===== config.mk =====
export PLATFORM = ihp-sg13g2
export DESIGN_NAME = access_lock_ctrl
export DESIGN_NICKNAME = d
export VERILOG_FILES = /design/src/rtl/access_lock_ctrl.sv
export SDC_FILE = /design/constraint.sdc
export NUM_CORES = 1
export LEC_CHECK = 0
export BUFFER_PORTS_ARGS = -buffer_cell sg13g2_buf_2
export CORE_UTILIZATION = 52
export CTS_CLUSTER_SIZE = 4
export DETAILED_ROUTE_END_ITERATION = 6
export PLACE_DENSITY = 0.83
export SETUP_SLACK_MARGIN = 0.15
export SYNTH_ARGS = -nofsm -noshare
export SYNTH_HDL_FRONTEND = slang
export SYNTH_SLANG_ARGS = --single-unit
export TNS_END_PERCENT = 5

===== constraint.sdc =====
create_clock -name clock -period 1.31 [get_ports clock]
set_clock_uncertainty 0.1 [all_clocks]
set_input_delay 0.131 -clock clock [delete_from_list [all_inputs] [get_ports clock]]
set_output_delay 0.131 -clock clock [all_outputs]
set_load 0.05 [all_outputs]

===== src/rtl/access_lock_ctrl.sv =====
`default_nettype none
// ============================================================================
//  Module      : access_lock_ctrl
//  Description : Attempt arbiter behind the password checker. A successful
//                attempt opens the door for a fixed time. Repeated failures
//                trigger a timed lockout with a one-cycle alarm pulse. Key
//                entry is gated off while the door is open or locked out.
//  Revision    : 1.0 - initial release
// ============================================================================
module access_lock_ctrl #(
  parameter int unsigned MAX_FAILS      = 3,
  parameter int unsigned UNLOCK_CYCLES  = 50,
  parameter int unsigned LOCKOUT_CYCLES = 200,
  parameter int unsigned CNT_W          = 16,
  parameter int unsigned FAIL_W         = 4
) (
  input  logic              clock,
  input  logic              reset,
  input  logic              pass_ok,
  input  logic              attempt_end,
  output logic              unlock,
  output logic              locked_out,
  output logic              alarm,
  output logic              input_allow,
  output logic [FAIL_W-1:0] fail_count
);

  localparam logic [1:0] S_IDLE     = 2'd0;
  localparam logic [1:0] S_UNLOCKED = 2'd1;
  localparam logic [1:0] S_LOCKOUT  = 2'd2;

  // Timer loads are one less than the width because the exit happens on the
  // edge where the timer already reads zero.
  localparam logic [CNT_W-1:0]  c_unlock_load  = CNT_W'(UNLOCK_CYCLES - 1);
  localparam logic [CNT_W-1:0]  c_lockout_load = CNT_W'(LOCKOUT_CYCLES - 1);
  localparam logic [FAIL_W-1:0] c_max_fails    = FAIL_W'(MAX_FAILS);
  localparam logic [CNT_W-1:0]  c_timer_one    = {{(CNT_W-1){1'b0}}, 1'b1};
  localparam logic [FAIL_W:0]   c_fail_one     = {{FAIL_W{1'b0}}, 1'b1};

  logic [1:0]        r_state;
  logic [CNT_W-1:0]  r_timer;
  logic              r_ok_seen;
  logic [FAIL_W-1:0] r_fail_count;
  logic              r_alarm;

  logic [1:0]        w_state_nxt;
  logic [CNT_W-1:0]  w_timer_nxt;
  logic              w_ok_seen_nxt;
  logic [FAIL_W-1:0] w_fail_count_nxt;
  logic              w_alarm_nxt;
  logic [FAIL_W:0]   w_fail_inc;
  logic              w_success;
  logic              w_timer_zero;

  // One extra bit so the increment can never wrap before the compare.
  assign w_fail_inc   = {1'b0, r_fail_count} + c_fail_one;
  // A pass_ok arriving in the same cycle as attempt_end still counts.
  assign w_success    = r_ok_seen | pass_ok;
  assign w_timer_zero = (r_timer == '0);

  // Next-state, timer, failure counter and alarm decision.
  always_comb begin
    w_state_nxt      = r_state;
    w_timer_nxt      = r_timer;
    w_ok_seen_nxt    = r_ok_seen;
    w_fail_count_nxt = r_fail_count;
    w_alarm_nxt      = 1'b0;
    case (r_state)
      S_IDLE: begin
        if (attempt_end) begin
          w_ok_seen_nxt = 1'b0;
          if (w_success) begin
            w_state_nxt      = S_UNLOCKED;
            w_timer_nxt      = c_unlock_load;
            w_fail_count_nxt = '0;
          end else if (w_fail_inc >= {1'b0, c_max_fails}) begin
            w_state_nxt      = S_LOCKOUT;
            w_timer_nxt      = c_lockout_load;
            w_fail_count_nxt = c_max_fails;
            w_alarm_nxt      = 1'b1;
          end else begin
            w_fail_count_nxt = w_fail_inc[FAIL_W-1:0];
          end
        end else if (pass_ok) begin
          w_ok_seen_nxt = 1'b1;
        end
      end
      S_UNLOCKED: begin
        // Inputs are ignored and no recognition carries over into IDLE.
        w_ok_seen_nxt = 1'b0;
        if (w_timer_zero) begin
          w_state_nxt = S_IDLE;
        end else begin
          w_timer_nxt = r_timer - c_timer_one;
        end
      end
      S_LOCKOUT: begin
        w_ok_seen_nxt = 1'b0;
        if (w_timer_zero) begin
          w_state_nxt      = S_IDLE;
          w_fail_count_nxt = '0;
        end else begin
          w_timer_nxt = r_timer - c_timer_one;
        end
      end
      default: begin
        w_state_nxt      = S_IDLE;
        w_timer_nxt      = '0;
        w_ok_seen_nxt    = 1'b0;
        w_fail_count_nxt = '0;
      end
    endcase
  end

  // State registers with asynchronous abort back to IDLE.
  always_ff @(posedge clock or negedge reset) begin
    if (!reset) begin
      r_state      <= S_IDLE;
      r_timer      <= '0;
      r_ok_seen    <= 1'b0;
      r_fail_count <= '0;
      r_alarm      <= 1'b0;
    end else begin
      r_state      <= w_state_nxt;
      r_timer      <= w_timer_nxt;
      r_ok_seen    <= w_ok_seen_nxt;
      r_fail_count <= w_fail_count_nxt;
      r_alarm      <= w_alarm_nxt;
    end
  end

  // Outputs are pure decodes of flops; no input reaches them combinationally.
  assign unlock      = (r_state == S_UNLOCKED);
  assign locked_out  = (r_state == S_LOCKOUT);
  assign input_allow = (r_state == S_IDLE);
  assign alarm       = r_alarm;
  assign fail_count  = r_fail_count;

endmodule
`default_nettype wire

==> impl_metrics.csv, run 1 <==
group,metric,value,unit
drt,routed_wl,4.45,mm
clock_tree,cts_sinks,22,
grt,grt_first_pass_wirelength,6.93,mm
pwr,peakVddDrop,6.60,mV
synthesis,yosys_register_bits,22,
floorplanning,initial_core_util,0.541,
worst_setup_path,path_max_fanout,8,
sta,tightest_slew,0.247,ns
clock_tree,numCtsBuffers,5,
pwr,comb_power_share,0.404,
synthesis,synthSimpleGateAreaFrac,0.254,
worst_setup_path,r2r-end,"r_timer[7]",
pwr,internal-power,0.00167,W
hold_path,hold_class,"in2async",
pwr,seq_power_share,0.504,
floorplanning,ios,12,
worst_setup_path,worstSetupEndpointType,"flip-flop",
drt,routedLengthmetal2,2.21,mm
synthesis,synth_compound_area_frac,0.216,
grt,grt_pass1_vias,1198,
drt,viasPerCell,6.55,
layout,syn_to_final_growth,18.7,%
drt,routed-wl-metal4,379,µm
pwr,leakagePower,112,nW
place,dp_slack,-0.000809,ns
floorplanning,die-area,0.0103,mm²
run_status,violations,"negative setup slack",
clock_tree,clock_path_buffers,2,
synthesis,syn_area,0.00230,mm²
synthesis,seq_area_frac_synth,0.468,
synthesis,synth-xor-area-share,0.00630,
layout,final_common_cell,"buf_1",
floorplanning,tap_cells,0,
layout,final_cell_mix,"23 x buf_1, 20 x o21ai_1, 18 x dfrbpq_1",
layout,layout-drive-gt1-share,0.212,
grt,antenna_found_initial,0,
sta,rsz0062_at_grt,"yes",
clock_tree,clk_pin_slew,0.07,ns
place,io_buffer_count,9,
sta,report.final.setup_viol,1,
pwr,clkPwrFrac,0.092,
sta,finalWorstSetupSlack,-0.00591,ns
grt,grt_use_total,0.0589,
run,drv_cap,0,
grt,grt_overflow_total,0,
synthesis,synth.area.mux_share,0,
drt,via_count,1265,
worst_setup_path,worstSetupEndpoint,"r_timer[7]",
clock_tree,worstSkewPairLatency,0.21,ns
floorplanning,core_area,0.00426,mm²
drt,drtIter0Drc,128,
sta,hold_violations,0,
pwr,power.switching,0.000880,W
synthesis,postSynthCellCount,153,
worst_setup_path,worstReg2RegStart,"r_timer[1]",
clock_tree,ctsRootBufferMaster,"buf_2",
drt,wl_metal3,1.86,mm
sta,slew_headroom,0.901,
pwr,swShare,0.345,
sta,max_freq,0.760,GHz
layout,utilization,0.642,
sta,tns,-0.00591,ns
drt,ant_nets,0,
drt,remaining_drc_errors,0,
sta,period_needed,1.32,ns
worst_setup_path,r2r_setup_slack,-0.006,ns
sta,finalCritPeriodShare,1.00,
worst_setup_path,reg2regPathDepth,6,
drt,dr.pass1.iters,4,
layout,fin_nets,196,
drt,wl_per_cell,23.0,µm
layout,nFillCells,213,
run_status,outcome,"complete, but fails checks",
synthesis,synth_cell_types,30,
floorplanning,die_h,102,µm
synthesis,syn_area_per_cell,15.1,µm²
layout,num_antenna_cells,0,
worst_setup_path,worstPathRequired,1.31,ns
place,dp_hpwl,3.19,mm
pwr,power.density,932,mW/mm²
worst_setup_path,arrival,1.31,ns
floorplanning,rows,17,
synthesis,ys.warnings.count,1,
worst_setup_path,start_kind,"flip-flop",
floorplanning,die_w,102,µm
worst_setup_path,crit_start,"r_timer[1]",
sta,drv_fanout,0,
sta,slew_viol_final,0,
clock_tree,htree_levels,2,
clock_tree,cts_tree,"built",
grt,grt_max_degree,9,
layout,ff_latch_area,0.00109,mm²
synthesis,synth_comb_area_leader,"simple AND/OR/NAND/NOR gates",
worst_setup_path,crit_type,"reg2reg",
layout,multi_input_comb_area,0.00118,mm²
place,place_congestion,0.488,
## worst max-delay path, stage by stage (launching register included)
cell and delay, ns:
dfrbpq_2 0.21, or4_1 0.29, nor3_2 0.14, a21o_1 0.20, buf_8 0.11, a21oi_1 0.04
a21o_1 0.11
## through the flow
step	instance area [µm²]	total power, W	std cells	hold slack, ns
2_1_floorplan	2340	0.00197	154	0.0897
3_3_place_gp	2530	0.00219	179	0.189
3_5_place_dp	2530	0.00223	179	0.203
4_1_cts	2650	0.00249	190	0.0533
5_1_grt	2730	0.00269	193	0.0480
6_report	2730	0.00255	193	0.0541
## power groups by stage
stage	Sequential [W]	Clock [W]	Combinational, W
6_report	0.00128	0.000235	0.00103
5_1_grt	0.00130	0.000263	0.00113
4_1_cts	0.00128	0.000238	0.000971
3_5_place_dp	0.00129	0	0.000938
3_3_place_gp	0.00129	0	0.000903
2_1_floorplan	0.00134	0	0.000630
## Yosys cell counts
cell,count,area share
nor4_1,7,0.033
a21o_1,5,0.028
nor2_1,12,0.038
a21oi_1,18,0.071
nand2b_1,6,0.024
and2_2,1,0.0047
and2_1,3,0.012
o21ai_1,20,0.079
nor4_2,1,0.0094
buf_2,1,0.0039
nor3_1,5,0.020
buf_8,1,0.010
xnor2_1,1,0.0063
nand3_1,1,0.0039
or2_1,4,0.016
tielo,1,0.0031
buf_1,3,0.0094
or4_1,1,0.0063
nand2_2,2,0.0094
inv_1,12,0.028
a22oi_1,7,0.033
nor2b_1,5,0.020
or3_2,1,0.0063
nand2_1,6,0.019
dfrbpq_1,22,0.47
nand4_1,1,0.0047
a21oi_2,1,0.0063
nand3b_1,1,0.0055
or3_1,3,0.017
nor3_2,1,0.0071
## logic make-up (layout without fill, tap and decap cells)
family	after synthesis	in the layout
flops	22	22
compound gates	51	51
other cells	1	2
buf+inv	17	56
simple gates	61	61
xor+xnor	1	1
## worst min path at each step
stage / to / depth (start not counted) / start
5_1_grt: r_ok_seen / 1 / reset
3_5_place_dp: fail_count[1] / 2 / fail_count[1]
2_1_floorplan: r_ok_seen / 1 / attempt_end
3_3_place_gp: r_ok_seen / 2 / attempt_end
4_1_cts: r_timer[2] / 1 / reset
6_report: r_timer[2] / 1 / reset
## final cells by class
cell class,count,area share
multi-input combinational,113,0.431
sequential,22,0.397
timing repair buffer,36,0.120
inverter,12,0.0239
clock buffer,6,0.0192
tie,2,0.00531
clock inverter,2,0.00398
## layer usage
metal | part of all wire | global-route usage | vias to the layer above
Metal1 | - | - | 634
Metal2 | 0.50 | 0.153 | 566
Metal3 | 0.42 | 0.0908 | 65
Metal4 | 0.085 | 0 | 0
Metal5 | 0 | 0 | -
## timing repair
| item | CTS | global route |
|---|---|---|
| endpoints found under the hold margin | 1 | 0 |
| endpoints found under the setup margin | 21 | 21 |
| hold buffers | 1 | 0 |
| pin swaps | 19 | 14 |
| setup buffers | 2 | 3 |
| resized for setup | 6 | 8 |
## state kept, by name (all words and copies together), names as in the netlist
name,flops
fail_count,2
r_ok_seen,1
r_timer,16
r_state,2
alarm,1
Power figures use the tool's default switching activity.
==> inputs of run 2 (changes only) <==
--- a/config.mk
+++ b/config.mk
@@ -9,6 +9,7 @@
 export CORE_UTILIZATION = 52
 export CTS_CLUSTER_SIZE = 4
 export DETAILED_ROUTE_END_ITERATION = 6
+export HOLD_SLACK_MARGIN = 0.1
 export PLACE_DENSITY = 0.83
 export SETUP_SLACK_MARGIN = 0.15
 export SYNTH_ARGS = -nofsm -noshare
==> run 2 against run 1 <==
  * The run still ends with negative setup slack unresolved
  * Non-clock buffer count up 2
  * Register-to-register slack barely moved
  * Flip-flop and latch count unchanged
  * First-iteration DRC count increased by 5.5%
  * Combinational power is essentially flat
  * Final cell count is 1.0% higher
  * Hold slack better by 0.11 ns
  * Clock power about the same
  * Die area did not move
  * Via count increased by 0.87%
  * Sequential power barely moved
  * Routed wire length rose by 0.70%
==> impl_metrics.csv, run 2 (synthesis gave the netlist of run 1 again) <==
group,metric,value,unit
layout,final_cell_mix,"23 x buf_1, 20 x o21ai_1, 18 x dfrbpq_1",
layout,design_area,0.00277,mm²
sta,period_needed,1.32,ns
worst_setup_path,r2r-end,"r_timer[7]",
floorplanning,core_area,0.00426,mm²
clock_tree,numCtsBuffers,5,
drt,viasPerCell,6.54,
clock_tree,cts_tree,"built",
layout,final_common_cell,"buf_1",
drt,ant_nets,0,
drt,drtIter0Drc,135,
sta,report.final.setup_viol,1,
drt,via_count,1276,
drt,routed_wl,4.48,mm
run,drv_cap,0,
sta,rsz0062_at_grt,"yes",
layout,nFillCells,208,
layout,multi_input_comb_area,0.00118,mm²
drt,remaining_drc_errors,0,
floorplanning,die_h,102,µm
layout,layout-drive-gt1-share,0.210,
pwr,power.density,924,mW/mm²
layout,utilization,0.650,
floorplanning,ios,12,
grt,grt_overflow_total,0,
sta,finalWorstSetupSlack,-0.00516,ns
place,place_congestion,0.488,
sta,slew_viol_final,0,
place,dp_hpwl,3.19,mm
clock_tree,ctsRootBufferMaster,"buf_2",
drt,dr.pass1.iters,4,
place,place_area,0.00253,mm²
layout,num_antenna_cells,0,
worst_setup_path,worstPathRequired,1.31,ns
pwr,leakagePower,111,nW
hold_path,hold_class,"in2reg",
worst_setup_path,path_max_fanout,8,
floorplanning,rows,17,
run_status,violations,"negative setup slack",
layout,largest_reg_flops,16,
grt,grt_first_pass_wirelength,6.96,mm
layout,regMostFlops,"r_timer",
hold_path,min_from,"pass_ok",
pwr,finalPower,0.00256,W
pwr,peakVddDrop,6.09,mV
clock_tree,clock_path_buffers,2,
grt,grt_use_total,0.0591,
floorplanning,initial_core_util,0.541,
place,io_buffer_count,9,
sta,max_freq,0.760,GHz
sta,drv_fanout,0,
sta,tightest_slew,0.251,ns
worst_setup_path,r2r_setup_slack,-0.005,ns
layout,syn_to_final_growth,20.1,%
sta,hold_violations,0,
sta,finalCritPeriodShare,1.00,
clock_tree,cts_sinks,22,
worst_setup_path,arrival,1.31,ns
sta,slew_headroom,0.900,
hold_path,hold_depth,4,
grt,grt_pass1_vias,1199,
worst_setup_path,start_kind,"flip-flop",
floorplanning,die-area,0.0103,mm²
grt,grt_max_degree,9,
grt,antenna_found_initial,0,
run_status,outcome,"complete, but fails checks",
layout,fin_nets,198,
hold_path,min_to,"r_state[0]",
worst_setup_path,crit_type,"reg2reg",
floorplanning,tap_cells,0,
drt,wl_per_cell,23.0,µm
worst_setup_path,worstSetupEndpointType,"flip-flop",
clock_tree,htree_levels,2,
clock_tree,worstSkewPairLatency,0.21,ns
worst_setup_path,reg2regPathDepth,6,
layout,ff_latch_area,0.00109,mm²
worst_setup_path,worstReg2RegStart,"r_timer[1]",
clock_tree,clk_pin_slew,0.07,ns
floorplanning,die_w,102,µm
==> run 2: per-stage QoR <==
stage	worst slack [ns]	hold slack, ns	setup TNS (ns)	instances
after floorplan	0.104	0.0897	0	154
after global placement	0.0171	0.189	0	179
final	-0.00516	0.165	-0.00516	195
after detailed placement	-0.000809	0.203	-0.000809	179
after global routing	-0.0474	0.170	-0.409	195
after CTS	0.00432	0.161	0	192
==> run 2: how the worst max path moves through the flow <==
stage	startpoint	endpoint	slack (ns)
after floorplan	r_timer[2]	r_timer[11]	0.10
after global routing	r_timer[1]	r_timer[11]	-0.05
after global placement	r_timer[3]	r_timer[11]	0.02
after CTS	r_timer[2]	r_timer[11]	0.004
final	r_timer[1]	r_timer[7]	-0.005
after detailed placement	r_timer[3]	r_timer[11]	-0.0008
==> run 2: area by class of cell <==
type                       instances  share of cell area
inverter                          12              0.0236
clock inverter                     2             0.00393
sequential                        22               0.392
multi-input combinational        113               0.426
timing repair buffer              38               0.130
tie                                2             0.00525
clock buffer                       6              0.0190
==> run 2: what timing repair did <==
action,4_1_cts,5_1_grt
setup endpoints to repair,21,21
setup buffers,2,3
endpoints found under the hold margin,6,0
hold buffers,3,0
pin swaps,19,14
gates resized for setup,6,8
==> run 2: routing by layer <==
layer	wire [µm]	GRT usage
Metal2	2300	0.154
Metal3	1870	0.0908
Metal4	314	0
Metal5	0	0
==> run 2: where the power goes <==
group | switching, W | total [W] | internal (W)
combinational | 0.000634 | 0.00104 | 0.000402
clock | 0.000146 | 0.000235 | 0.0000893
sequential | 0.000104 | 0.00129 | 0.00118
total | 0.000884 | 0.00256 | 0.00167
==> run 2: critical path, cell delays in order (launching register included) <==
cell      delay, ns
dfrbpq_2       0.21
or4_1          0.29
nor3_2         0.14
a21o_1         0.20
buf_8          0.11
a21oi_1        0.04
a21o_1         0.11
==> inputs of run 3 (changes only) <==
--- a/config.mk
+++ b/config.mk
@@ -6,11 +6,11 @@
 export NUM_CORES = 1
 export LEC_CHECK = 0
 export BUFFER_PORTS_ARGS = -buffer_cell sg13g2_buf_2
-export CORE_UTILIZATION = 52
+export CORE_UTILIZATION = 57
 export CTS_CLUSTER_SIZE = 4
 export DETAILED_ROUTE_END_ITERATION = 6
 export HOLD_SLACK_MARGIN = 0.1
-export PLACE_DENSITY = 0.83
+export PLACE_DENSITY = 0.86
 export SETUP_SLACK_MARGIN = 0.15
 export SYNTH_ARGS = -nofsm -noshare
 export SYNTH_HDL_FRONTEND = slang
==> constraint.sdc (replaced) <==
create_clock -name clock -period 1.5 [get_ports clock]
set_clock_uncertainty 0.1 [all_clocks]
set_input_delay 0.15 -clock clock [delete_from_list [all_inputs] [get_ports clock]]
set_output_delay 0.15 -clock clock [all_outputs]
set_load 0.05 [all_outputs]
==> run 3 against run 2 <==
  * The run now ends clean
  * Final cell count decreased by 5.6%
  * Sequential power decreased by 10%
  * Hold slack improved by 0.028 ns
  * Worst setup slack improved by 0.15 ns
  * Flip-flop and latch count unchanged
  * Clock power decreased by 14%
  * Routed wire length decreased by 4.9%
  * Die area decreased by 5.8%
  * Design area decreased by 6.4%
  * First-iteration DRC count increased by 39%
  * Sequential share of layout area increased by 2.8 points
==> impl_metrics.csv, run 3 (synthesis gave the netlist of run 1 again) <==
group,metric,value,unit
run_status,outcome,"finished, final reports clean",
grt,grt_first_pass_wirelength,6.92,mm
grt,antenna_found_initial,0,
layout,ff_latch_area,0.00109,mm²
sta,slew_headroom,0.912,
worst_setup_path,r2r_setup_slack,0.15,ns
clock_tree,cts_sinks,22,
sta,slew_viol_final,0,
place,io_buffer_count,9,
worst_setup_path,worstPathRequired,1.49,ns
grt,grt_use_total,0.0660,
clock_tree,cts_tree,"built",
floorplanning,die_w,98.6,µm
drt,remaining_drc_errors,0,
sta,rsz0062_at_grt,"yes",
worst_setup_path,cp_cell_sequence,"or4_1, nor3_2, buf_2, nand3b_1, nor4_1, nand2b_1",
grt,grt_overflow_total,0,
worst_setup_path,worstSetupEndpointType,"flip-flop",
grt,grt_pass1_vias,1160,
drt,viasPerCell,6.93,
sta,finalCritPeriodShare,0.901,
place,place_congestion,0.491,
sta,tns,0,ns
pwr,swShare,0.345,
drt,via_count,1276,
run,drv_cap,0,
layout,layout-drive-gt1-share,0.168,
pwr,clkPwrFrac,0.095,
clock_tree,htree_levels,2,
worst_setup_path,start_kind,"flip-flop",
sta,drv_fanout,0,
worst_setup_path,max_stage_delay,0.28,ns
worst_setup_path,path_max_fanout,5,
worst_setup_path,path_buf_inv,1,
pwr,power.switching,0.000741,W
sta,max_freq,0.740,GHz
worst_setup_path,r2r-end,"r_timer[9]",
hold_path,min_from,"pass_ok",
clock_tree,ctsRootBufferMaster,"buf_2",
clock_tree,clock_path_buffers,2,
floorplanning,die-area,0.00972,mm²
layout,final_common_cell,"o21ai_1",
hold_path,min_to,"r_timer[7]",
worst_setup_path,arrival,1.34,ns
sta,report.final.setup_viol,0,
sta,period_needed,1.35,ns
pwr,power.density,829,mW/mm²
floorplanning,rows,16,
drt,drtIter0Drc,187,
drt,ant_nets,0,
drt,wl_per_cell,23.1,µm
worst_setup_path,cpLargestDelayFamily,"simple AND/OR/NAND/NOR gates",
sta,tightest_slew,0.222,ns
worst_setup_path,worstReg2RegStart,"r_timer[2]",
place,dp_hpwl,3.11,mm
layout,nFillCells,174,
layout,fin_nets,188,
grt,grt_max_degree,9,
worst_setup_path,crit_type,"reg2reg",
layout,multi_input_comb_area,0.00111,mm²
drt,routed_wl,4.26,mm
worst_setup_path,reg2regPathDepth,6,
hold_path,hold_depth,5,
pwr,comb_power_share,0.366,
clock_tree,worstSkewPairLatency,0.21,ns
sta,hold_violations,0,
layout,final_cell_mix,"20 x o21ai_1, 18 x a21oi_1, 17 x dfrbpq_1, 17 x buf_2, 14 x inv_1",
layout,largest_reg_flops,16,
worst_setup_path,cp_slowest_cell,"or4_1",
floorplanning,tap_cells,0,
pwr,peakVddDrop,6.79,mV
layout,num_antenna_cells,0,
hold_path,hold_class,"in2reg",
layout,regMostFlops,"r_timer",
floorplanning,ios,12,
clock_tree,clk_pin_slew,0.08,ns
layout,syn_to_final_growth,12.4,%
drt,dr.pass1.iters,4,
pwr,internal-power,0.00140,W
pwr,seq_power_share,0.539,
worst_setup_path,crit_start,"r_timer[2]",
floorplanning,initial_core_util,0.606,
pwr,finalPower,0.00215,W
pwr,leakagePower,92.1,nW
floorplanning,core_area,0.00380,mm²
floorplanning,die_h,98.6,µm
clock_tree,numCtsBuffers,5,
[run 3: changes by cell type in the layout (fill, tap and decap cells not counted), moves of 2 or more]
cell     previous run  this run
buf_8               2         0
nor4_2              4         2
buf_1              23        13
a21oi_1            11        18
nor4_1              4         6
buf_2              15        17
a21oi_2             8         1
[run 3: repair_timing]
item / CTS / global route
hold buffers: 3 / 0
endpoints found under the setup margin: 13 / 16
setup buffers: 2 / 6
pin swaps: 1 / 2
cloned: 0 / 0
gates resized for setup: 0 / 6
hold endpoints to repair: 7 / 0
[run 3: how the worst max path moves through the flow]
stage	cells past startpoint	endpoint	slack, ns
6_report	6	r_timer[9]	0.15
5_1_grt	7	r_timer[3]	0.06
4_1_cts	6	r_timer[5]	0.14
3_5_place_dp	5	r_timer[13]	0.1
3_3_place_gp	5	r_timer[13]	0.17
2_1_floorplan	6	r_timer[3]	0.17
[run 3: through the flow]
step                area, µm²  setup WS (ns)  hold slack, ns  instances   util
floorplan                2320          0.170           0.109        154      -
global placement         2400          0.168           0.196        166  0.632
detailed placement       2400         0.0959           0.203        166  0.632
CTS                      2520          0.137           0.187        178  0.664
global route             2590         0.0577           0.208        184  0.681
finish                   2590          0.148           0.194        184  0.681
[run 3: cell type report]
type | count | share of cell area
clock buffer | 5 | 0.0175
clock inverter | 2 | 0.00420
inverter | 12 | 0.0252
multi-input combinational | 113 | 0.430
sequential | 22 | 0.420
tie | 2 | 0.00561
timing repair buffer | 28 | 0.0974
[run 3: routing by layer]
layer / up-vias / global-route usage / part of all wire / wire [µm]
Metal5: - / 0 / 0 / 0
Metal1: 615 / - / - / -
Metal4: 0 / 0.00155 / 0.090 / 382
Metal2: 586 / 0.179 / 0.47 / 2020
Metal3: 75 / 0.0943 / 0.44 / 1850
[run 3: tightest hold or removal path: stages]
cell and delay, ns:
buf_2 0.07, nor2_1 0.05, nand2_1 0.06, a21oi_1 0.06, a21o_1 0.07
[run 3: power by group through the flow]
| stage | Sequential, W | Combinational (W) | Clock [W] |
|---|---|---|---|
| after floorplan | 0.00117 | 0.000542 | 0 |
| after global placement | 0.00115 | 0.000701 | 0 |
| after detailed placement | 0.00116 | 0.000729 | 0 |
| after CTS | 0.00114 | 0.000741 | 0.000203 |
| after global routing | 0.00118 | 0.000859 | 0.000227 |
| final | 0.00116 | 0.000786 | 0.000203 |
